<file path="src/rtl/delay_sum_beamformer_pkg.sv">
// -----------------------------------------------------------------------------
// beamformer_pkg
// Shared definitions for the delay-and-sum beamformer slice:
//   - default configuration and derived widths (lane count, adder width)
//   - slot-position helpers for the I2S frame (capture offset, push index)
//   - slot phase enum used to decode the capture windows
//   - saturate helper used by the BF_SATURATE_EN build of the top
// -----------------------------------------------------------------------------
package beamformer_pkg;

  localparam int DEF_CHANNELS    = 4;
  localparam int DEF_SAMPLE_BITS = 12;
  localparam int DEF_SLOT_BITS   = 16;
  localparam int DEF_DEPTH       = 8;

  // I2S: the MSB of each slot arrives one clock after the WS transition.
  localparam int CAP_OFFSET = 1;

  function automatic int lanes_of(input int channels);
    return 2 * channels;
  endfunction

  // Full-precision width of the lane sum; cannot overflow for any input mix.
  function automatic int sum_width(input int sample_bits, input int lanes);
    return sample_bits + $clog2(lanes);
  endfunction

  // Last clock of the frame; the captured words move into the delay lines here.
  function automatic int push_index(input int slot_bits);
    return 2 * slot_bits - 1;
  endfunction

  localparam int DEF_LANES = lanes_of(DEF_CHANNELS);
  localparam int DEF_SUM_W = sum_width(DEF_SAMPLE_BITS, DEF_LANES);

  typedef enum logic [1:0] {
    SLOT_IDLE  = 2'd0,
    SLOT_LEFT  = 2'd1,
    SLOT_RIGHT = 2'd2
  } slot_e;

  // Clip a signed value to the signed range of a 'bits'-wide word.
  function automatic logic signed [63:0] saturate(input logic signed [63:0] v,
                                                  input int               bits);
    logic signed [63:0] hi;
    logic signed [63:0] lo;
    hi = (64'sd1 <<< (bits - 1)) - 64'sd1;
    lo = -hi - 64'sd1;
    if (v > hi) return hi;
    if (v < lo) return lo;
    return v;
  endfunction

endpackage

</file>
<file path="src/rtl/delay_sum_beamformer_if.sv">
// -----------------------------------------------------------------------------
// delay_sum_beamformer_if
// Configuration bus and beamformed output bundle of the beamformer.
//   cfg_valid / cfg_lane / cfg_delay : delay-register write port
//   ws_out / sd_out                  : I2S output (word select, serial data)
//   sum_out / sum_valid              : parallel beamformed sample + frame pulse
//   sat_flag                         : clipping indicator (BF_SATURATE_EN only)
// Modports: slave = beamformer side, master = controller / consumer side.
// -----------------------------------------------------------------------------
interface delay_sum_beamformer_if
  import beamformer_pkg::*;
#(
  parameter int CHANNELS    = DEF_CHANNELS,
  parameter int DEPTH       = DEF_DEPTH,
  parameter int SAMPLE_BITS = DEF_SAMPLE_BITS
);
  localparam int LW = $clog2(lanes_of(CHANNELS));
  localparam int DW = $clog2(DEPTH);

  logic                   cfg_valid;
  logic [LW-1:0]          cfg_lane;
  logic [DW-1:0]          cfg_delay;
  logic                   ws_out;
  logic                   sd_out;
  logic [SAMPLE_BITS-1:0] sum_out;
  logic                   sum_valid;
`ifdef BF_SATURATE_EN
  logic                   sat_flag;
`endif

  modport slave (
    input  cfg_valid, cfg_lane, cfg_delay,
`ifdef BF_SATURATE_EN
    output sat_flag,
`endif
    output ws_out, sd_out, sum_out, sum_valid
  );

  modport master (
    output cfg_valid, cfg_lane, cfg_delay,
`ifdef BF_SATURATE_EN
    input  sat_flag,
`endif
    input  ws_out, sd_out, sum_out, sum_valid
  );

endinterface

</file>
<file path="src/rtl/delay_sum_beamformer_lane_delay.sv">
// -----------------------------------------------------------------------------
// bf_lane_delay
// One lane's delay line: DEPTH x SAMPLE_BITS shift line (entry 0 = newest),
// its programmable delay register, and the tap mux selecting entry[delay].
//   clk, reset  : clock, synchronous active-high reset
//   push        : shift push_data into entry 0 (once per frame)
//   push_data   : captured sample for this lane
//   cfg_we      : write cfg_delay into the delay register
//   cfg_delay   : requested delay in frames (values >= DEPTH clamp to DEPTH-1)
//   tap         : delayed sample
// -----------------------------------------------------------------------------
module bf_lane_delay
  import beamformer_pkg::*;
#(
  parameter int SAMPLE_BITS = DEF_SAMPLE_BITS,
  parameter int DEPTH       = DEF_DEPTH,
  localparam int DW         = $clog2(DEPTH)
) (
  input  logic                   clk,
  input  logic                   reset,
  input  logic                   push,
  input  logic [SAMPLE_BITS-1:0] push_data,
  input  logic                   cfg_we,
  input  logic [DW-1:0]          cfg_delay,
  output logic [SAMPLE_BITS-1:0] tap
);

  logic [SAMPLE_BITS-1:0] line_q [DEPTH];
  logic [DW-1:0]          delay_q;

  // NOTE: the delay line is reset entry by entry because a reset must flush
  // stale audio; that forces flops rather than a RAM, which is fine at this depth.
  always_ff @(posedge clk) begin
    if (reset) begin
      for (int i = 0; i < DEPTH; i++) line_q[i] <= '0;
      delay_q <= '0;
    end else begin
      if (push) begin
        line_q[0] <= push_data;
        for (int i = 1; i < DEPTH; i++) line_q[i] <= line_q[i-1];
      end
      // Only reachable for non-power-of-2 DEPTH, where the field can exceed it.
      if (cfg_we) delay_q <= (int'(cfg_delay) >= DEPTH) ? DW'(DEPTH - 1) : cfg_delay;
    end
  end

  assign tap = line_q[delay_q];

endmodule

</file>
<file path="src/rtl/delay_sum_beamformer.sv">
// -----------------------------------------------------------------------------
// delay_sum_beamformer
// Multi-channel delay-and-sum beamformer on a single I2S bit clock.
//   clk     : system clock and I2S SCK (rising edge)
//   reset   : synchronous active-high reset
//   sd_in   : one serial I2S input per stereo channel
//   bf      : delay_sum_beamformer_if.slave (config bus, ws_out, sd_out,
//             sum_out, sum_valid, and sat_flag when saturating)
// Frame timeline (bit_cnt value at the active edge):
//   CAP_OFFSET..          left/right capture windows, MSB first
//   2*SLOT_BITS-1         captured words pushed into every lane's delay line
//   0                     taps summed, sum_out/sum_valid updated, serialiser loaded
// Build option: define BF_SATURATE_EN to saturate the sum into SAMPLE_BITS and
// add sat_flag; otherwise sum_out is the sum scaled down by 2^$clog2(lanes).
// -----------------------------------------------------------------------------
module delay_sum_beamformer
  import beamformer_pkg::*;
#(
  parameter int CHANNELS    = DEF_CHANNELS,
  parameter int SAMPLE_BITS = DEF_SAMPLE_BITS,
  parameter int SLOT_BITS   = DEF_SLOT_BITS,
  parameter int DEPTH       = DEF_DEPTH
) (
  input  logic                        clk,
  input  logic                        reset,
  input  logic [CHANNELS-1:0]         sd_in,
  delay_sum_beamformer_if.slave       bf
);

  localparam int LANES = lanes_of(CHANNELS);
  localparam int LW    = $clog2(LANES);
  localparam int SUM_W = sum_width(SAMPLE_BITS, LANES);
  localparam int SHIFT = $clog2(LANES);
  localparam int CW    = $clog2(2 * SLOT_BITS);

  localparam logic [CW-1:0] FRAME_START = '0;
  localparam logic [CW-1:0] SLOT_START  = CW'(SLOT_BITS);
  localparam logic [CW-1:0] L_FIRST     = CW'(CAP_OFFSET);
  localparam logic [CW-1:0] L_LAST      = CW'(CAP_OFFSET + SAMPLE_BITS - 1);
  localparam logic [CW-1:0] R_FIRST     = CW'(SLOT_BITS + CAP_OFFSET);
  localparam logic [CW-1:0] R_LAST      = CW'(SLOT_BITS + CAP_OFFSET + SAMPLE_BITS - 1);
  localparam logic [CW-1:0] PUSH_IDX    = CW'(push_index(SLOT_BITS));

  logic [CW-1:0]                 bit_cnt;
  logic [CW-1:0]                 next_cnt;
  logic                          push;
  logic                          frame_seen;
  slot_e                         phase;
  logic [SAMPLE_BITS-1:0]        cap_l [CHANNELS];
  logic [SAMPLE_BITS-1:0]        cap_r [CHANNELS];
  logic [LANES-1:0]              lane_we;
  logic signed [SAMPLE_BITS-1:0] taps [LANES];
  logic signed [SUM_W-1:0]       sum_full;
  logic [SAMPLE_BITS-1:0]        conv;
  logic [SAMPLE_BITS-1:0]        ser_q;

  assign next_cnt = (bit_cnt == PUSH_IDX) ? '0 : bit_cnt + 1'b1;
  assign push     = (bit_cnt == PUSH_IDX);

  // NOTE: combinational blocks assign a default first so no path leaves the
  // output unassigned, which would otherwise infer a latch.
  always_comb begin
    phase = SLOT_IDLE;
    if (bit_cnt >= L_FIRST && bit_cnt <= L_LAST)      phase = SLOT_LEFT;
    else if (bit_cnt >= R_FIRST && bit_cnt <= R_LAST) phase = SLOT_RIGHT;
  end

  // Lane 2c = left of channel c, lane 2c+1 = right. Out-of-range lane numbers
  // match no instance, so such writes are dropped.
  for (genvar l = 0; l < LANES; l++) begin : g_lane
    logic [SAMPLE_BITS-1:0] word;
    if (l % 2 == 0) begin : g_left
      assign word = cap_l[l/2];
    end else begin : g_right
      assign word = cap_r[l/2];
    end

    assign lane_we[l] = bf.cfg_valid && (bf.cfg_lane == LW'(l));

    bf_lane_delay #(
      .SAMPLE_BITS (SAMPLE_BITS),
      .DEPTH       (DEPTH)
    ) u_delay (
      .clk       (clk),
      .reset     (reset),
      .push      (push),
      .push_data (word),
      .cfg_we    (lane_we[l]),
      .cfg_delay (bf.cfg_delay),
      .tap       (taps[l])
    );
  end

  // NOTE: the accumulator is a blocking running total inside always_comb; each
  // iteration must see the previous partial sum, so <= would be wrong here.
  always_comb begin
    sum_full = '0;
    for (int i = 0; i < LANES; i++) sum_full = sum_full + SUM_W'(taps[i]);
  end

`ifdef BF_SATURATE_EN
  logic signed [63:0] wide_sum;
  logic signed [63:0] wide_sat;
  logic               clip;
  assign wide_sum = 64'(sum_full);
  assign wide_sat = saturate(wide_sum, SAMPLE_BITS);
  assign conv     = wide_sat[SAMPLE_BITS-1:0];
  assign clip     = (wide_sat != wide_sum);
`else
  // Keep the top SAMPLE_BITS of the sum: an arithmetic divide by 2^SHIFT.
  assign conv = SAMPLE_BITS'(sum_full >>> SHIFT);
`endif

  // NOTE: all state here is updated with <= so every register samples the
  // pre-edge values, independent of statement order.
  always_ff @(posedge clk) begin
    if (reset) begin
      bit_cnt      <= '0;
      frame_seen   <= 1'b0;
      ser_q        <= '0;
      bf.ws_out    <= 1'b0;
      bf.sd_out    <= 1'b0;
      bf.sum_out   <= '0;
      bf.sum_valid <= 1'b0;
`ifdef BF_SATURATE_EN
      bf.sat_flag  <= 1'b0;
`endif
      for (int c = 0; c < CHANNELS; c++) begin
        cap_l[c] <= '0;
        cap_r[c] <= '0;
      end
    end else begin
      bit_cnt   <= next_cnt;
      bf.ws_out <= (next_cnt >= SLOT_START);

      for (int c = 0; c < CHANNELS; c++) begin
        case (phase)
          SLOT_LEFT:  cap_l[c] <= {cap_l[c][SAMPLE_BITS-2:0], sd_in[c]};
          SLOT_RIGHT: cap_r[c] <= {cap_r[c][SAMPLE_BITS-2:0], sd_in[c]};
          default:    ;
        endcase
      end

      // The first sum after reset must wait for one complete captured frame.
      if (push) frame_seen <= 1'b1;

      bf.sum_valid <= 1'b0;
      if (bit_cnt == FRAME_START && frame_seen) begin
        bf.sum_out   <= conv;
        bf.sum_valid <= 1'b1;
`ifdef BF_SATURATE_EN
        bf.sat_flag  <= clip;
`endif
      end

      // sd_out is registered one clock ahead, so each slot's MSB is emitted from
      // the edge before its window opens: conv for the left slot (sum_out is
      // being written on that same edge), the held sum_out for the right slot.
      if (bit_cnt == L_FIRST - 1'b1) begin
        bf.sd_out <= conv[SAMPLE_BITS-1];
        ser_q     <= {conv[SAMPLE_BITS-2:0], 1'b0};
      end else if (bit_cnt == R_FIRST - 1'b1) begin
        bf.sd_out <= bf.sum_out[SAMPLE_BITS-1];
        ser_q     <= {bf.sum_out[SAMPLE_BITS-2:0], 1'b0};
      end else if ((bit_cnt >= L_FIRST && bit_cnt < L_LAST) ||
                   (bit_cnt >= R_FIRST && bit_cnt < R_LAST)) begin
        bf.sd_out <= ser_q[SAMPLE_BITS-1];
        ser_q     <= {ser_q[SAMPLE_BITS-2:0], 1'b0};
      end else begin
        bf.sd_out <= 1'b0;
      end
    end
  end

endmodule
</file>
<file path="src/flat_wrapper.sv">
// flat-port wrapper written by rule: the top's interface ports become plain ports
module delay_sum_beamformer_flat import beamformer_pkg::*;
#(
  parameter int CHANNELS    = DEF_CHANNELS,
  parameter int SAMPLE_BITS = DEF_SAMPLE_BITS,
  parameter int SLOT_BITS   = DEF_SLOT_BITS,
  parameter int DEPTH       = DEF_DEPTH
)
  (clk, reset, sd_in, bf_cfg_valid, bf_cfg_lane, bf_cfg_delay, bf_ws_out, bf_sd_out, bf_sum_out, bf_sum_valid);
  delay_sum_beamformer_if #(.CHANNELS(CHANNELS), .DEPTH(DEPTH), .SAMPLE_BITS(SAMPLE_BITS)) bf_i ();
  input  logic clk;
  input  logic reset;
  input  logic [CHANNELS-1:0] sd_in;
  input wire logic [$bits(bf_i.cfg_valid)-1:0] bf_cfg_valid;
  input wire logic [$bits(bf_i.cfg_lane)-1:0] bf_cfg_lane;
  input wire logic [$bits(bf_i.cfg_delay)-1:0] bf_cfg_delay;
  output wire logic [$bits(bf_i.ws_out)-1:0] bf_ws_out;
  output wire logic [$bits(bf_i.sd_out)-1:0] bf_sd_out;
  output wire logic [$bits(bf_i.sum_out)-1:0] bf_sum_out;
  output wire logic [$bits(bf_i.sum_valid)-1:0] bf_sum_valid;
  assign bf_i.cfg_valid = bf_cfg_valid;
  assign bf_i.cfg_lane = bf_cfg_lane;
  assign bf_i.cfg_delay = bf_cfg_delay;
  assign bf_ws_out = bf_i.ws_out;
  assign bf_sd_out = bf_i.sd_out;
  assign bf_sum_out = bf_i.sum_out;
  assign bf_sum_valid = bf_i.sum_valid;
  delay_sum_beamformer #(.CHANNELS(CHANNELS), .SAMPLE_BITS(SAMPLE_BITS), .SLOT_BITS(SLOT_BITS), .DEPTH(DEPTH)) u_core (.clk(clk), .reset(reset), .sd_in(sd_in), .bf(bf_i));
endmodule
</file>
<file path="config.mk">
export PLATFORM = asap7
export DESIGN_NAME = delay_sum_beamformer_flat
export DESIGN_NICKNAME = d
export VERILOG_FILES = /design/src/rtl/delay_sum_beamformer_pkg.sv /design/src/rtl/delay_sum_beamformer_if.sv /design/src/rtl/delay_sum_beamformer_lane_delay.sv /design/src/rtl/delay_sum_beamformer.sv /design/src/flat_wrapper.sv
export SDC_FILE = /design/constraint.sdc
export NUM_CORES = 1
export LEC_CHECK = 0
export BUFFER_PORTS_ARGS = -buffer_cell BUFx2_ASAP7_75t_R
export CORE_ASPECT_RATIO = 1.1
export CORE_UTILIZATION = 27
export CORNER = TC
export CTS_CLUSTER_DIAMETER = 10
export CTS_CLUSTER_SIZE = 25
export DETAILED_ROUTE_END_ITERATION = 8
export SYNTH_ARGS = -nofsm -noshare
export SYNTH_HDL_FRONTEND = slang
export SYNTH_HIERARCHICAL = 1
export SYNTH_MINIMUM_KEEP_SIZE = 0
export SYNTH_SLANG_ARGS = --single-unit
</file>
<file path="constraint.sdc">
# times in ps, capacitances in fF
create_clock -name clk -period 750 [get_ports clk]
set_clock_uncertainty 20 [all_clocks]
set_input_delay 0 -clock clk [delete_from_list [all_inputs] [get_ports clk]]
set_output_delay 0 -clock clk [all_outputs]
set_load 0.5 [all_outputs]
</file>
## Word-level counts from Yosys, hierarchy flattened

Memories as Yosys holds them, arrays and structs flattened. A register that Yosys moved wholly into a read port is not among the register bits.
Cells that the tools add are included.

- Output and inout bits: 15
- Input port bits: 13
- Memory bits (writable): 864
- Memories: 10
- Logic and storage cells: 249
- Flip-flop bits (word level): 56

Memory list:

| memory | depth | width | read ports | clocked after memory_dff | write ports | RTL line | text |
|---|---|---|---|---|---|---|---|
| u_core.g_lane[0].u_delay.line_q | 8 | 12 | 8 | 1 | 8 | delay_sum_beamformer_lane_delay.sv:28 | `logic [SAMPLE_BITS-1:0] line_q [DEPTH];` |
| u_core.g_lane[1].u_delay.line_q | 8 | 12 | 8 | 1 | 8 | delay_sum_beamformer_lane_delay.sv:28 |  |
| u_core.g_lane[2].u_delay.line_q | 8 | 12 | 8 | 1 | 8 | delay_sum_beamformer_lane_delay.sv:28 |  |
| u_core.g_lane[3].u_delay.line_q | 8 | 12 | 8 | 1 | 8 | delay_sum_beamformer_lane_delay.sv:28 |  |
| u_core.g_lane[4].u_delay.line_q | 8 | 12 | 8 | 1 | 8 | delay_sum_beamformer_lane_delay.sv:28 |  |
| u_core.g_lane[5].u_delay.line_q | 8 | 12 | 8 | 1 | 8 | delay_sum_beamformer_lane_delay.sv:28 |  |
| +4 memories | n/a | n/a | n/a | n/a | n/a | n/a |  |

- Bitwise logic cells: 72
- $add $sub $neg: 8
- Equal/unequal tests: 11
- Magnitude comparators: 7
- Reduce and logical (&&, ||, !) cells: 17
- Muxes and demuxes: 109

Operators by type and width:

| kind | number |
|---|---|
| 2-to-1 mux 12 bit | 75 |
| adder 15 x 12 -> 15 bit | 5 |
| bitwise OR 1 bit | 72 |
| 2-to-1 mux 3 bit | 16 |
| 2-to-1 mux 1 bit | 15 |
| adder 13 x 12 -> 14 bit | 1 |
| adder 12 x 12 -> 13 bit | 1 |
| logical AND 1 bit | 13 |
| equality test 3 bit, second input constant | 4 |
| equality test 5 bit, second input constant | 2 |
| greater-or-equal comparator 5 bit, second input constant | 2 |
| equality test 3 x 2 -> 1 bit, second input constant | 2 |
| adder 5 x 1 -> 5 bit, second input constant | 1 |
| greater-or-equal comparator 5 x 1 -> 1 bit, second input constant | 1 |
| less-or-equal comparator 5 x 4 -> 1 bit, second input constant | 1 |
| less-or-equal comparator 5 bit, second input constant | 1 |
| zero test 5 bit | 1 |
| less-than comparator 5 x 4 -> 1 bit, second input constant | 1 |
| less-than comparator 5 bit, second input constant | 1 |
| 2-to-1 mux 5 bit | 1 |
| 2-to-1 mux 2 bit | 2 |
| equality test 3 x 1 -> 1 bit, second input constant | 1 |
| zero test 3 bit | 1 |
| nonzero test 3 bit | 1 |
| other kinds (3) | 3 |

## Depth between registers and ports, before layout

Gate-level depths: netlist of the first run.

- Depth in word-level cells: 9
- Mapped depth: 22
- Gate-level depth less buffers: 21

## Modules after synthesis

The synthesis of the first run kept the hierarchy.

Modules (own cells, without submodules):

| module | area each (um^2) | times used | sequential area each (um^2) | cells each |
|---|---|---|---|---|
| bf_lane_delay (u_core.g_lane[0].u_delay ...) | 67.666 | 6 | 29.743 | 510 |
| bf_lane_delay (u_core.g_lane[6].u_delay ...) | 68.716 | 2 | 29.743 | 534 |
| delay_sum_beamformer | 103.868 | 1 | 37.033 | 799 |

## Worst setup path before layout of the first run

No wires, ideal clock.

- Path type: reg2reg
- From: register with a tool-made name
- To: register u_core.ser_q[10]
- Arrival: 742.4 ps
- Buffers on the path: 1
- Clock period less this slack: 784.0 ps
- Setup time: 21.7 ps
- Setup slack: -34.0 ps
- Cell stages (with the launch flop): 18
- Data required time: 708.3 ps
- Cell sequence: DFFHQNx1 -> INVx2 -> AND2x2 -> BUFx2 -> OA211x2 -> OR4x1 -> FAx1 -> FAx1 -> INVx1 -> FAx1 -> FAx1 -> OA22x2 -> OR4x1 -> OA211x2 -> OA21x2 -> XNOR2x1 -> OA211x2 -> AOI211x1

RTL lines:

| what | RTL line | text |
|---|---|---|
| end signal, assigned | delay_sum_beamformer.sv:161 | `ser_q <= {conv[SAMPLE_BITS-2:0], 1'b0};` |
| end signal, assigned | delay_sum_beamformer.sv:164 | `ser_q <= {bf.sum_out[SAMPLE_BITS-2:0], 1'b0};` |
| end signal, assigned | delay_sum_beamformer.sv:168 | `ser_q <= {ser_q[SAMPLE_BITS-2:0], 1'b0};` |
| end, declared | delay_sum_beamformer.sv:55 | `logic [SAMPLE_BITS-1:0] ser_q;` |

==> run summary, run 1 <==
The flow ran to the end, but the final reports show violations. The checks that failed: setup timing. In this run the worst path has a maximum fanout of 7.

The run gives -80.2 ps as the worst-case setup margin in the final layout. Derived from the worst setup path, the maximum achievable clock frequency is 1200 MHz. The number of nets handed over by synthesis was 5010.

In this run the worst setup path terminates at u_core/ser_q[10]$_SDFFE_PP0P_. The number of cell instances on the worst register-to-register path was 20; the worst slew margin relative to its limit was 8.69%. At the worst endpoint, the arrival time is 881 ps.

In this run the worst hold path is classified as in -> reg. Slowest stage cell on the critical path: FAx1. The routed wirelength normalized by instance count was 2.34 um; the number of search-and-repair iterations in the first detailed-routing pass was 4. Library cell appearing most often on the critical path: FAx1. The number of logic stages on the critical path including buffering is 20, and the number of inserted diodes is 0. The via count of the first global-routing pass is 37400, and the max-capacitance violation count is 0. The routed layout has 42400 vias. The count of buffers added on input and output ports is 27.

For this run, the number of Yosys warnings is 41. In this run the clock root is driven by a BUFx16f. Summed over all layers, the global routing overflow is 0. The run gives -80 ps as the flop-to-flop setup slack. The floorplan step set the die height to 53.4 um.

The critical path goes through INVx2 > NOR2x2 > BUFx6f > OA211x2 > OR4x1 > FAx1 > FAx1 > INVx1 > FAx1 > INVx1 > FAx1 > AND4x2 > FAx1 > MAJx2 > MAJx2 > OA211x2 > OA21x2 > XNOR2x1 > OA211x2 > AOI211x1. Post-route antenna net violation count: 0. Post-route clock period utilization: 111%. The number of design rule violations left after detail routing was 0. The total area inside the core boundary comes to 2380 um2.

The max-slew violation total from the final report is 0, and the total track usage is 5.86%. Setup violations remaining at the end of the flow were counted as 22. The total buffers and inverters traversed by the critical path came out at 4.

The fraction of layout cells with a size suffix above 1 is 37.8%, and the number of design-rule violations left by the first detailed-router iteration is 1473. The count of endpoints failing hold in the final timing report came out at 0. For the worst setup path, the data required time is 801 ps. After synthesis the netlist holds a flip-flop and latch count of 943.

After synthesis the cells add up to 647 um2. The die area is 2600 um2. The routed design could run at a clock period as short as 830 ps.

For the worst voltage drop across the vdd grid, the log shows 0.00234 V. The proportion of synthesized flip-flops having asynchronous set or reset is 0%. The layout has 10100 filler cells. The HPWL after detailed placement is 8600 um.

The initial utilization of the core area, before any placement, comes to 27.2%. In this run the critical register-to-register path is captured at u_core/ser_q[10]$_SDFFE_PP0P_. STA classifies the critical path startpoint as a flop. At the end of routability-driven placement, the weighted congestion stood at 0.560. The x dimension of the die came out at 48.7 um. Clock tree buffer depth: 3. The area growth from synthesis to layout came out at 8.35%.

The floorplan has 189 rows. On the worst path, the slowest cell contributes a delay of 90 ps. For the final cell count without fillers, the log shows 5587. The dominant synthesized flop cell is DFFHQNx1. The tools report the number of buffers created by CTS as 47. For this design, the sink count on the clock tree is 943. Clock latency on the worst-skew pair, taken at its later pin, is 93 ps. The power density relative to cell area was 4300 nW/um2.

Summed over all cells, the static leakage comes to 765 nW. Of the synthesized area, sequential elements account for 42.5%. The routed wire length is 13100 um, and the number of placed I/O pins is 28. The net count of the finished layout is 5161. The run gives 20100 um as the global-route wire length before repair. The post-CTS clock slew at the launch and capture registers of the worst setup and hold paths was 19 ps. The library cells used most frequently in the layout, excluding fill and tap cells, are NAND2x1 (1194), OA211x2 (1192), DFFHQNx1 (932). In the final timing run, aggregate negative setup slack is -1074 ps. Number of distinct library cell variants in the gate-level netlist after synthesis: 37. The synthesized instance count came out at 4927. The cell type group with the largest total delay on the critical path was adder cells. Using the TritonRoute via totals, the vias-per-cell ratio works out to 7.58.

STA classifies the critical path endpoint as a flop. TritonCTS built the clock tree. Entering global routing, the biggest net connects 119 pins.

Setup repair after global routing could not meet its margin everywhere. The core utilization of the finished layout was 29.5%. The most common cell after layout, fill and taps aside is NAND2x1. The number of levels in the clock H-tree was 2. After detailed placement, the design holds a cell count of 5387. The type of the setup path with the least slack was reg -> reg.

Dividing the synthesized area by the synthesized cell count gives 0.131 um2. The actual transition at the worst max-transition pin was 292 ps.
[registers in the layout, indices dropped and copies added (netlist names), named ones only]
signal / count
u_core/bf.sd_out: 1
u_core/bf.sum_out: 12
u_core/bf.sum_valid: 1
u_core/bf.ws_out: 1
u_core/bit_cnt: 4
u_core/cap_l: 48
u_core/cap_r: 48
u_core/frame_seen: 1
u_core/g_lane.u_delay/delay_q: 24
u_core/g_lane.u_delay/line_q: 768
u_core/ser_q: 11
[worst min-delay path, stage by stage]
cell and delay [ps]:
BUFx2 15, BUFx2 17, BUFx2 19, BUFx2 34
OA211x2 46
[stage by stage]
stage	cell area, um2	total power [mW]	hold slack (ps)	setup slack, ps
floorplan	648	1.77	-9.83	-14.7
global placement	663	1.83	24.6	-109
detailed placement	663	1.83	23.9	-111
CTS	699	3.03	0.0931	-72.7
global route	701	3.08	4.16	-109
finish	701	3.02	9.06	-80.2
[cells in the mapped netlist (all sizes together) (12+ instances only)]
master	instances	area [um2]
INV	712	31.3
FA	70	14.3
OA21	13	1.33
AO21	18	1.57
NOR2	30	2.62
MAJ	12	1.57
OR2	14	1.25
AND2	31	2.71
AND3	18	1.57
OA211	1192	139
OR3	24	2.10
OR4	98	10.0
XNOR2	21	3.48
DFFHQN	943	275
BUF	402	35.4
NAND2	1195	105
OAI22	96	14.0
[power by group]
group	internal, mW	switching [mW]	total, mW	leakage [nW]
clock network	0.682	0.532	1.21	38.3
registers	1.50	0.00801	1.51	207
logic	0.136	0.156	0.292	519
total	2.32	0.696	3.02	765
[logic make-up (layout without fill, tap and decap cells)]
group,Yosys count,in the layout,share of synthesized area [%]
DFF,943,943,42.5
adders and majority gates,82,82,2.45
and+or+nand+nor,1417,1417,19.4
AOI/OAI and AO/OA,1340,1340,24.6
xor gates and xnor gates,31,31,0.788
buffers and inverters,1114,1301,10.3
[final cells by class]
| cell class | instances | area, um2 | area share, % |
|---|---|---|---|
| clock buffer | 71 | 22.7 | 3.23 |
| clock inverter | 14 | 2.27 | 0.324 |
| inverter | 712 | 31.7 | 4.52 |
| multi-input combinational | 2870 | 306 | 43.7 |
| sequential | 943 | 275 | 39.2 |
| tap | 473 | 13.8 | 1.97 |
| timing repair buffer | 504 | 49.3 | 7.03 |
[worst min path at each step]
stage	startpoint	endpoint	slack, ps	depth (start not counted)
3_3_place_gp	sd_in[2]	u_core/cap_l[2][0]$_SDFFCE_PN0P_	25	3
6_report	bf_cfg_delay[1]	u_core/g_lane[2].u_delay/delay_q[1]$_SDFFE_PP0P_	9	5
3_5_place_dp	sd_in[2]	u_core/cap_l[2][0]$_SDFFCE_PN0P_	24	3
4_1_cts	bf_cfg_delay[1]	u_core/g_lane[2].u_delay/delay_q[1]$_SDFFE_PP0P_	0.09	5
2_1_floorplan	sd_in[0]	u_core/cap_l[0][0]$_SDFFCE_PN0P_	-10	2
5_1_grt	bf_cfg_delay[1]	u_core/g_lane[2].u_delay/delay_q[1]$_SDFFE_PP0P_	4	5
[routing by layer]
metal | GRT usage [%] | vias to the layer above | routed length [um]
M7 | 0 | - | 0
M6 | 0 | 0 | 0
M5 | 0.572 | 0 | 139
M4 | 1.07 | 106 | 951
M3 | 12.0 | 1702 | 6460
M2 | 14.7 | 23800 | 5520
M1 | - | 16800 | -
[repair_timing]
action / CTS / global route
endpoints found under the hold margin: 66 / 0
setup buffers: 41 / 8
hold buffers: 58 / 0
cloned: 6 / 0
endpoints found under the setup margin: 23 / 24
gates resized for setup: 57 / 10
pin swaps: 67 / 23
(Power assumes the default switching activity.)
==> run 2, diff against run 1 <==
--- a/config.mk
+++ b/config.mk
@@ -9,6 +9,7 @@
 export CORE_ASPECT_RATIO = 1.1
 export CORE_UTILIZATION = 27
 export CORNER = TC
+export CTS_BUF_LIST = BUFx16f_ASAP7_75t_R
 export CTS_CLUSTER_DIAMETER = 10
 export CTS_CLUSTER_SIZE = 25
 export DETAILED_ROUTE_END_ITERATION = 8
==> run summary, run 2 (synthesis gave the netlist of run 1 again) <==
The run finished, with violations left. The checks that failed: setup timing. The logs give 928 um (-2.4%) for the wire length on M4 and 795 ps (-5 ps) for the data required time at the worst endpoint.

The cell depth of the worst hold path was 5 (unchanged). The worst hold path terminates at u_core/g_lane[2].u_delay/delay_q[1]$_SDFFE_PP0P_. The worst register-to-register path ends at u_core/ser_q[10]$_SDFFE_PP0P_.

The library cell appearing most often on the critical path is FAx1. The leakage power of the design was 752 nW (-1.7%); the post-CTS clock slew at the launch and capture registers of the worst setup and hold paths was 19 ps (about the same). The tools report the proportion of power drawn by combinational gates as 10.3% (+0.6 points). Number of placed I/O pins: 28 (unchanged). The class of the worst hold path was in -> reg. Worst-path maximum fanout: 21 (+14).

The run gives 5387 (unchanged) as the post-placement cell count. The final period demand of the worst path is 823 ps (-7.03 ps), and the total track usage is 5.84% (-0.016 points). Traced cell by cell, the critical path runs through BUFx6f > BUFx6f > BUFx3 > NAND2x1 > OA211x2 > OR4x1 > FAx1 > FAx1 > INVx1 > FAx1 > FAx1 > BUFx3 > BUFx3 > XOR2x2 > NAND2x1 > OA21x2 > XNOR2x1 > OA211x2 > AOI211x1. The post-route clock period utilization is 110% (-0.94 points).

The source-to-sink clock delay at the later pin of the worst-skew pair is 90 ps (-4 ps), and the peak per-stage delay on the critical path is 84 ps (-5 ps). The tools report the die area as 2600 um2 (unchanged). Fraction of power spent switching nets: 24.8% (+1.7 points).

The fraction of layout cells with a size suffix above 1 works out to 37.3% (-0.45 points). The largest registers in the layout are u_core/g_lane.u_delay/line_q: 768 flops, u_core/cap_l: 48 flops, u_core/cap_r: 48 flops. The tools report the wire length on M3 as 6460 um (about the same).

Kind of launch point of the worst setup path: a flop. Remaining global-route overflow: 0 (unchanged). The area growth from synthesis to layout was 7.24%; the number of search-and-repair iterations in the first detailed-routing pass was 5 (+1). The total internal power was 2.10 mW (-9.3%).

The starting density of the core is 27.2% (unchanged). The vias after detailed routing is 42200 (-0.36%). The library cell used most frequently in the layout, excluding fill and tap cells, is NAND2x1. TritonCTS built the clock tree. The run gives 14.8% (+6.1 points) as the worst slew margin relative to its limit. The tools report the final layout net count as 5153 (-0.16%). Global-route wire length before repair: 20100 um (-0.28%). The number of port buffers was 27 (unchanged).

The max-capacitance violation count is 0 (unchanged), and the core footprint is 2380 um2 (unchanged). By startpoint and endpoint, the worst setup path is classified as reg -> reg. Number of flip-flops under the largest register name: 768 (unchanged). Setup repair after global routing could not meet its margin everywhere. The logs give 10100 (+0.20%) for the fill cell total of the finished layout and 189 (unchanged) for the floorplan row count. The actual transition at the worst max-transition pin was 273 ps (-19.5 ps); the count of endpoints failing hold in the final timing report was 0 (unchanged). The endpoint arrival time on the critical path came out at 869 ps (-12 ps). The max-slew violation total from the final report was 0 (unchanged). The worst voltage drop across the vdd grid is 0.00219 V (-6.2%), and the number of levels in the clock H-tree is 2 (unchanged).

The worst hold slack after final layout came out at 11.4 ps (+2.30 ps). The routed wirelength normalized by instance count was 2.33 um (-0.19%). Startpoint of the lowest-slack hold path: bf_cfg_delay[1]. The detailed-placement wirelength estimate came out at 8600 um (unchanged). For the post-placement setup slack, the log shows -111 ps (unchanged). Nature of the critical path endpoint: a flop. The highest attainable clock frequency is 1210 MHz (+0.85%), and the portion of total power attributed to the clock network is 35.8% (-4.5 points). The tools report the worst-case setup margin in the final layout as -73.2 ps (+7.03 ps). The final cell count without fillers is 5579 (-0.14%).

The run gives 47 (unchanged) as the number of buffers created by CTS. The routed via count divided by cell count is 7.57 (-0.22%). X dimension of the die: 48.7 um (unchanged).

The run gives 0.560 (unchanged) as the weighted congestion reported at the end of routability-driven placement. The tools report the routed wire length as 13000 um (-0.34%). The root buffer cell chosen for the clock tree is BUFx16f. The share of power burned in registers was 53.9% (+3.9 points).

For the number of sinks handled by clock tree synthesis, the log shows 943 (unchanged). The flop-to-flop setup slack came out at -73 ps (+7 ps). Final sum of negative setup slack: -1056 ps (+17.3 ps).

The y dimension of the die came out at 53.4 um (unchanged). Slowest stage cell on the critical path: FAx1. The register ranked first by flip-flop count was u_core/g_lane.u_delay/line_q. The logs give 0.693 mW (-0.35%) for the net load switching power and 0 (unchanged) for the post-route antenna net violation count. The final-report setup violation count is 18 (-18%), and the number of design-rule violations left by the first detailed-router iteration is 1600 (+8.6%). The power density relative to cell area came out at 4030 nW/um2 (-6.3%). The tools report the M2 layer wirelength in the final routing as 5500 um (-0.42%). For the largest net degree at the start of global routing, the log shows 119 (unchanged). For the via count of the first global-routing pass, the log shows 37400 (-0.14%). Number of inserted diodes: 0 (unchanged). Number of cell instances on the worst register-to-register path: 19 (-5.0%). The top cell types in the final layout, fill and taps aside, are NAND2x1 (1193), OA211x2 (1192), DFFHQNx1 (932).

The core utilization of the finished layout was 29.2% (-0.30 points); the clock tree buffer depth was 3 (unchanged). The number of design rule violations left after detail routing was 0 (unchanged).
[run 2: metal layers]
| metal | GRT usage, % | up-vias | share of wire (%) |
|---|---|---|---|
| M7 | 0 | - | 0 |
| M4 | 1.04 | 96 | 7.1 |
| M6 | 0 | 0 | 0 |
| M5 | 0.588 | 0 | 1.1 |
| M3 | 12.0 | 1663 | 50 |
| M2 | 14.6 | 23700 | 42 |
| M1 | - | 16800 | - |
[run 2: worst max path at each step]
| stage | from | endpoint | slack, ps | depth (start not counted) |
|---|---|---|---|---|
| after floorplan | flop | u_core/ser_q[10]$_SDFFE_PP0P_ | -15 | 21 |
| after global placement | flop | u_core/ser_q[8]$_SDFFE_PP0P_ | -109 | 19 |
| after detailed placement | flop | u_core/ser_q[8]$_SDFFE_PP0P_ | -111 | 19 |
| after CTS | flop | u_core/ser_q[10]$_SDFFE_PP0P_ | -74 | 20 |
| after global routing | flop | u_core/ser_q[8]$_SDFFE_PP0P_ | -106 | 19 |
| final | flop | u_core/ser_q[10]$_SDFFE_PP0P_ | -73 | 19 |
[run 2: layout make-up]
| cell class | instances | area [um2] | area share (%) |
|---|---|---|---|
| multi-input combinational | 2870 | 306 | 44.2 |
| clock buffer | 49 | 15.7 | 2.26 |
| tap | 473 | 13.8 | 1.99 |
| clock inverter | 36 | 3.28 | 0.473 |
| timing repair buffer | 496 | 48.0 | 6.91 |
| sequential | 943 | 275 | 39.7 |
| inverter | 712 | 31.7 | 4.56 |
[run 2: worst max-delay path: cells and delay by family, from the launching register on]
| family | cells | cell delay [ps] |
|---|---|---|
| compound gates | 4 | 111 |
| simple gates | 3 | 76 |
| fa+ha+maj | 4 | 286 |
| buf+inv | 6 | 161 |
| flops | 1 | 78 |
| xor+xnor | 2 | 61 |
[run 2: timing repair]
action / 4_1_cts / 5_1_grt
setup buffers: 37 / 7
resized for setup: 58 / 8
endpoints found under the setup margin: 23 / 24
hold endpoints to repair: 65 / 0
pin swaps: 60 / 18
hold buffers: 56 / 0
cloned: 5 / 0
[run 2: power groups by stage]
| stage | Sequential (mW) | Combinational, mW | Clock [mW] |
|---|---|---|---|
| global placement | 1.56 | 0.265 | 0 |
| finish | 1.51 | 0.287 | 1.00 |
| detailed placement | 1.56 | 0.266 | 0 |
| global route | 1.50 | 0.301 | 1.06 |
| floorplan | 1.56 | 0.208 | 0 |
| CTS | 1.51 | 0.286 | 1.02 |
[run 2: through the flow]
stage          power [mW]  instance area (um2)
6_report             2.80                  694
5_1_grt              2.87                  694
4_1_cts              2.82                  693
3_5_place_dp         1.83                  663
3_3_place_gp         1.83                  663
2_1_floorplan        1.77                  648
==> run 3, diff against run 2 <==
==> constraint.sdc (replaced) <==
# times in ps, capacitances in fF
create_clock -name clk -period 950 [get_ports clk]
set_clock_uncertainty 20 [all_clocks]
set_input_delay 0 -clock clk [delete_from_list [all_inputs] [get_ports clk]]
set_output_delay 0 -clock clk [all_outputs]
set_load 0.5 [all_outputs]
==> run summary, run 3 (synthesis gave the netlist of run 1 again) <==
The logs give 5222 (-6.4%) for the final cell count without fillers and 1002 ps (+206 ps) for the data required time at the worst endpoint. The number of levels in the clock H-tree is 2 (unchanged), and the worst hold slack after final layout is 11.4 ps (+0.0386 ps). The total track usage is 5.55% (-0.30 points), and the die area is 2600 um2 (unchanged). The flow ran to the end, and the final reports show no timing, DRC or antenna violations. For the largest net degree at the start of global routing, the log shows 127 (+6.7%). The wire length on M3 is 5890 um (-8.8%). The clock tree buffer depth is 3 (unchanged), and the endpoint arrival time on the critical path is 969 ps (+100 ps). The top cell types in the final layout, fill and taps aside, are NAND2x1 (1195), OA211x2 (1192), DFFHQNx1 (935). Ranked by flip-flop count, first place goes to u_core/g_lane.u_delay/line_q.

Leaving out fill and tap cells, the most frequent cell in the layout is NAND2x1. The largest registers in the layout are u_core/g_lane.u_delay/line_q: 768 flops, u_core/cap_l: 48 flops, u_core/cap_r: 48 flops. STA classifies the critical path startpoint as a flop. For the count of endpoints failing hold in the final timing report, the log shows 0 (unchanged). The post-CTS clock slew at the launch and capture registers of the worst setup and hold paths was 18 ps (about the same); the max-slew violation total from the final report was 0 (unchanged). For hold timing, the worst endpoint is u_core/cap_l[3][0]$_SDFFCE_PN0P_. The via count of the first global-routing pass is 35300 (-5.4%).

The run gives 27.2% (unchanged) as the starting density of the core. The run gives 33 ps (+106 ps) as the flop-to-flop setup slack. The clock root buffer master is BUFx16f. The M2 layer wirelength in the final routing was 5610 um (+2.1%); the number of gates resized after cts was 0 (-100%). The cell area after layout is 660 um2 (-5.0%).

The x dimension of the die works out to 48.7 um (unchanged). TritonCTS built the clock tree. The final period demand of the worst path came out at 917 ps (+93.9 ps). For the worst slew margin relative to its limit, the log shows 6.86% (-7.9 points). The run gives 16.3 ps (+127 ps) as the post-placement setup slack.

The routed via count divided by cell count was 7.84 (+3.6%); the weighted congestion reported at the end of routability-driven placement was 0.542 (-3.1%). The tools report the global-route wire length before repair as 19200 um (-4.7%). For the fill cell total of the finished layout, the log shows 10100 (-0.26%).

For the number of search-and-repair iterations in the first detailed-routing pass, the log shows 5 (unchanged). The tools report the final sum of negative setup slack as 0 ps (+1056 ps). The worst voltage drop across the vdd grid came out at 0.00198 V (-9.6%). The cell depth of the worst hold path is 8 (+3).

Core footprint: 2380 um2 (unchanged). Wire length on M4: 783 um (-16%). The fraction of layout cells with a size suffix above 1 was 32.2% (-5.1 points); the vias after detailed routing was 41000 (-3.0%). Number of design rule violations left after detail routing: 0 (unchanged). The tools report the floorplan row count as 189 (unchanged). The post-placement cell count was 5071 (-5.9%); the number of sinks handled by clock tree synthesis was 943 (unchanged). Number of inserted diodes: 0 (unchanged). The number of cell instances on the worst register-to-register path came out at 17 (-2). The number of design-rule violations left by the first detailed-router iteration came out at 1453 (-9.2%). The class of the worst hold path is in -> reg. The worst setup path is captured at a flop. The y dimension of the die was 53.4 um (unchanged). The tools report the startpoint of the lowest-slack hold path as sd_in[3].

The logs give 7710 um (-10%) for the detailed-placement wirelength estimate and 12400 um (-4.5%) for the routed wire length. The source-to-sink clock delay at the later pin of the worst-skew pair is 92 ps (+2 ps), and the highest attainable clock frequency is 1090 MHz (-10%). The final-report setup violation count is 0 (-18), and the number of port buffers is 27 (unchanged). The endpoint of the most critical register-to-register path was u_core/ser_q[10]$_SDFFE_PP0P_. The remaining global-route overflow is 0 (unchanged), and the power density relative to cell area is 3300 nW/um2 (-18%). Setup repair after global routing left no endpoint under its margin. The area growth from synthesis to layout is 1.93%, and the number of placed I/O pins is 28 (unchanged). The run gives 634 um2 (-4.4%) as the instance area at placement. The tools report the max-capacitance violation count as 0 (unchanged). The worst-case setup margin in the final layout was 32.9 ps (+106 ps). The worst-path maximum fanout was 50 (+140%). The routed wirelength normalized by instance count came out at 2.38 um (+2.1%).

The setup path with the least slack is of type reg -> reg. The run gives 4795 (-6.9%) as the final layout net count. The post-route antenna net violation count was 0 (unchanged); the leakage power of the design was 675 nW (-10%). Actual transition at the worst max-transition pin: 298 ps (+25.4 ps).

Number of flip-flops under the largest register name: 768 (unchanged). The post-route clock period utilization was 96.5% (-13 points); the number of buffers created by CTS was 47 (unchanged).
## run 3: cell count changes in the layout (fill, tap and decap cells not counted), sizes merged
cell / change
BUF: -357
INV: -1
CKINVDC: +1
## run 3: power by group
group	leakage [nW]	total, mW	internal, mW	switching [mW]
sequential	207	1.19	1.18	0.00753
clock	28.5	0.800	0.378	0.422
combinational	439	0.184	0.0709	0.113
total	675	2.18	1.63	0.542
## run 3: critical path, stage by stage, from the launching register on
cell	delay (ps)
DFFHQNx3	109
BUFx10	55
OA211x2	48
OR4x1	40
INVx1	20
FAx1	54
INVx1	23
FAx1	48
INVx1	25
FAx1	69
FAx1	134
XNOR2x1	51
OR4x1	42
OA211x2	39
OA21x2	29
XNOR2x1	23
OA211x2	34
AOI211x1	15
## run 3: worst max-delay path by stage
stage	to	slack, ps	cells after the start
floorplan	u_core/ser_q[10]$_SDFFE_PP0P_	166	17
global placement	u_core/bf.sum_out[9]$_SDFFE_PP0P_	27	20
detailed placement	u_core/bf.sum_out[9]$_SDFFE_PP0P_	16	20
CTS	u_core/ser_q[10]$_SDFFE_PP0P_	7	20
global route	u_core/ser_q[10]$_SDFFE_PP0P_	3	18
finish	u_core/ser_q[10]$_SDFFE_PP0P_	33	17
## run 3: metal layers
metal  global-route usage, %  vias up  share of wire, %
M7                         0        -                 0
M6                         0        0             0.016
M5                     0.648        4               1.2
M4                     0.794       97               6.3
M3                      10.7     1608                47
M2                      14.8    23200                45
M1                         -    16000                 -
## run 3: final cells by class
| cell class | count | area, um2 | share of cell area, % |
|---|---|---|---|
| clock inverters | 36 | 3.47 | 0.526 |
| well taps | 473 | 13.8 | 2.09 |
| repair buffers | 138 | 14.0 | 2.12 |
| multi-input cells | 2870 | 306 | 46.3 |
| inverters | 712 | 31.6 | 4.79 |
| flip-flops and latches | 943 | 275 | 41.7 |
| clock buffers | 50 | 16.0 | 2.43 |
## run 3: stage by stage
step	utilization (%)	total power [mW]
global placement	26.6	1.41
finish	27.7	2.18
floorplan	-	1.40
global route	27.7	2.23
detailed placement	26.6	1.41
CTS	27.6	2.19
## run 3: repair_timing
item                       4_1_cts  5_1_grt
hold endpoints to repair        66        0
setup buffers                    0        4
hold buffers                    56        0
setup endpoints to repair        0        7
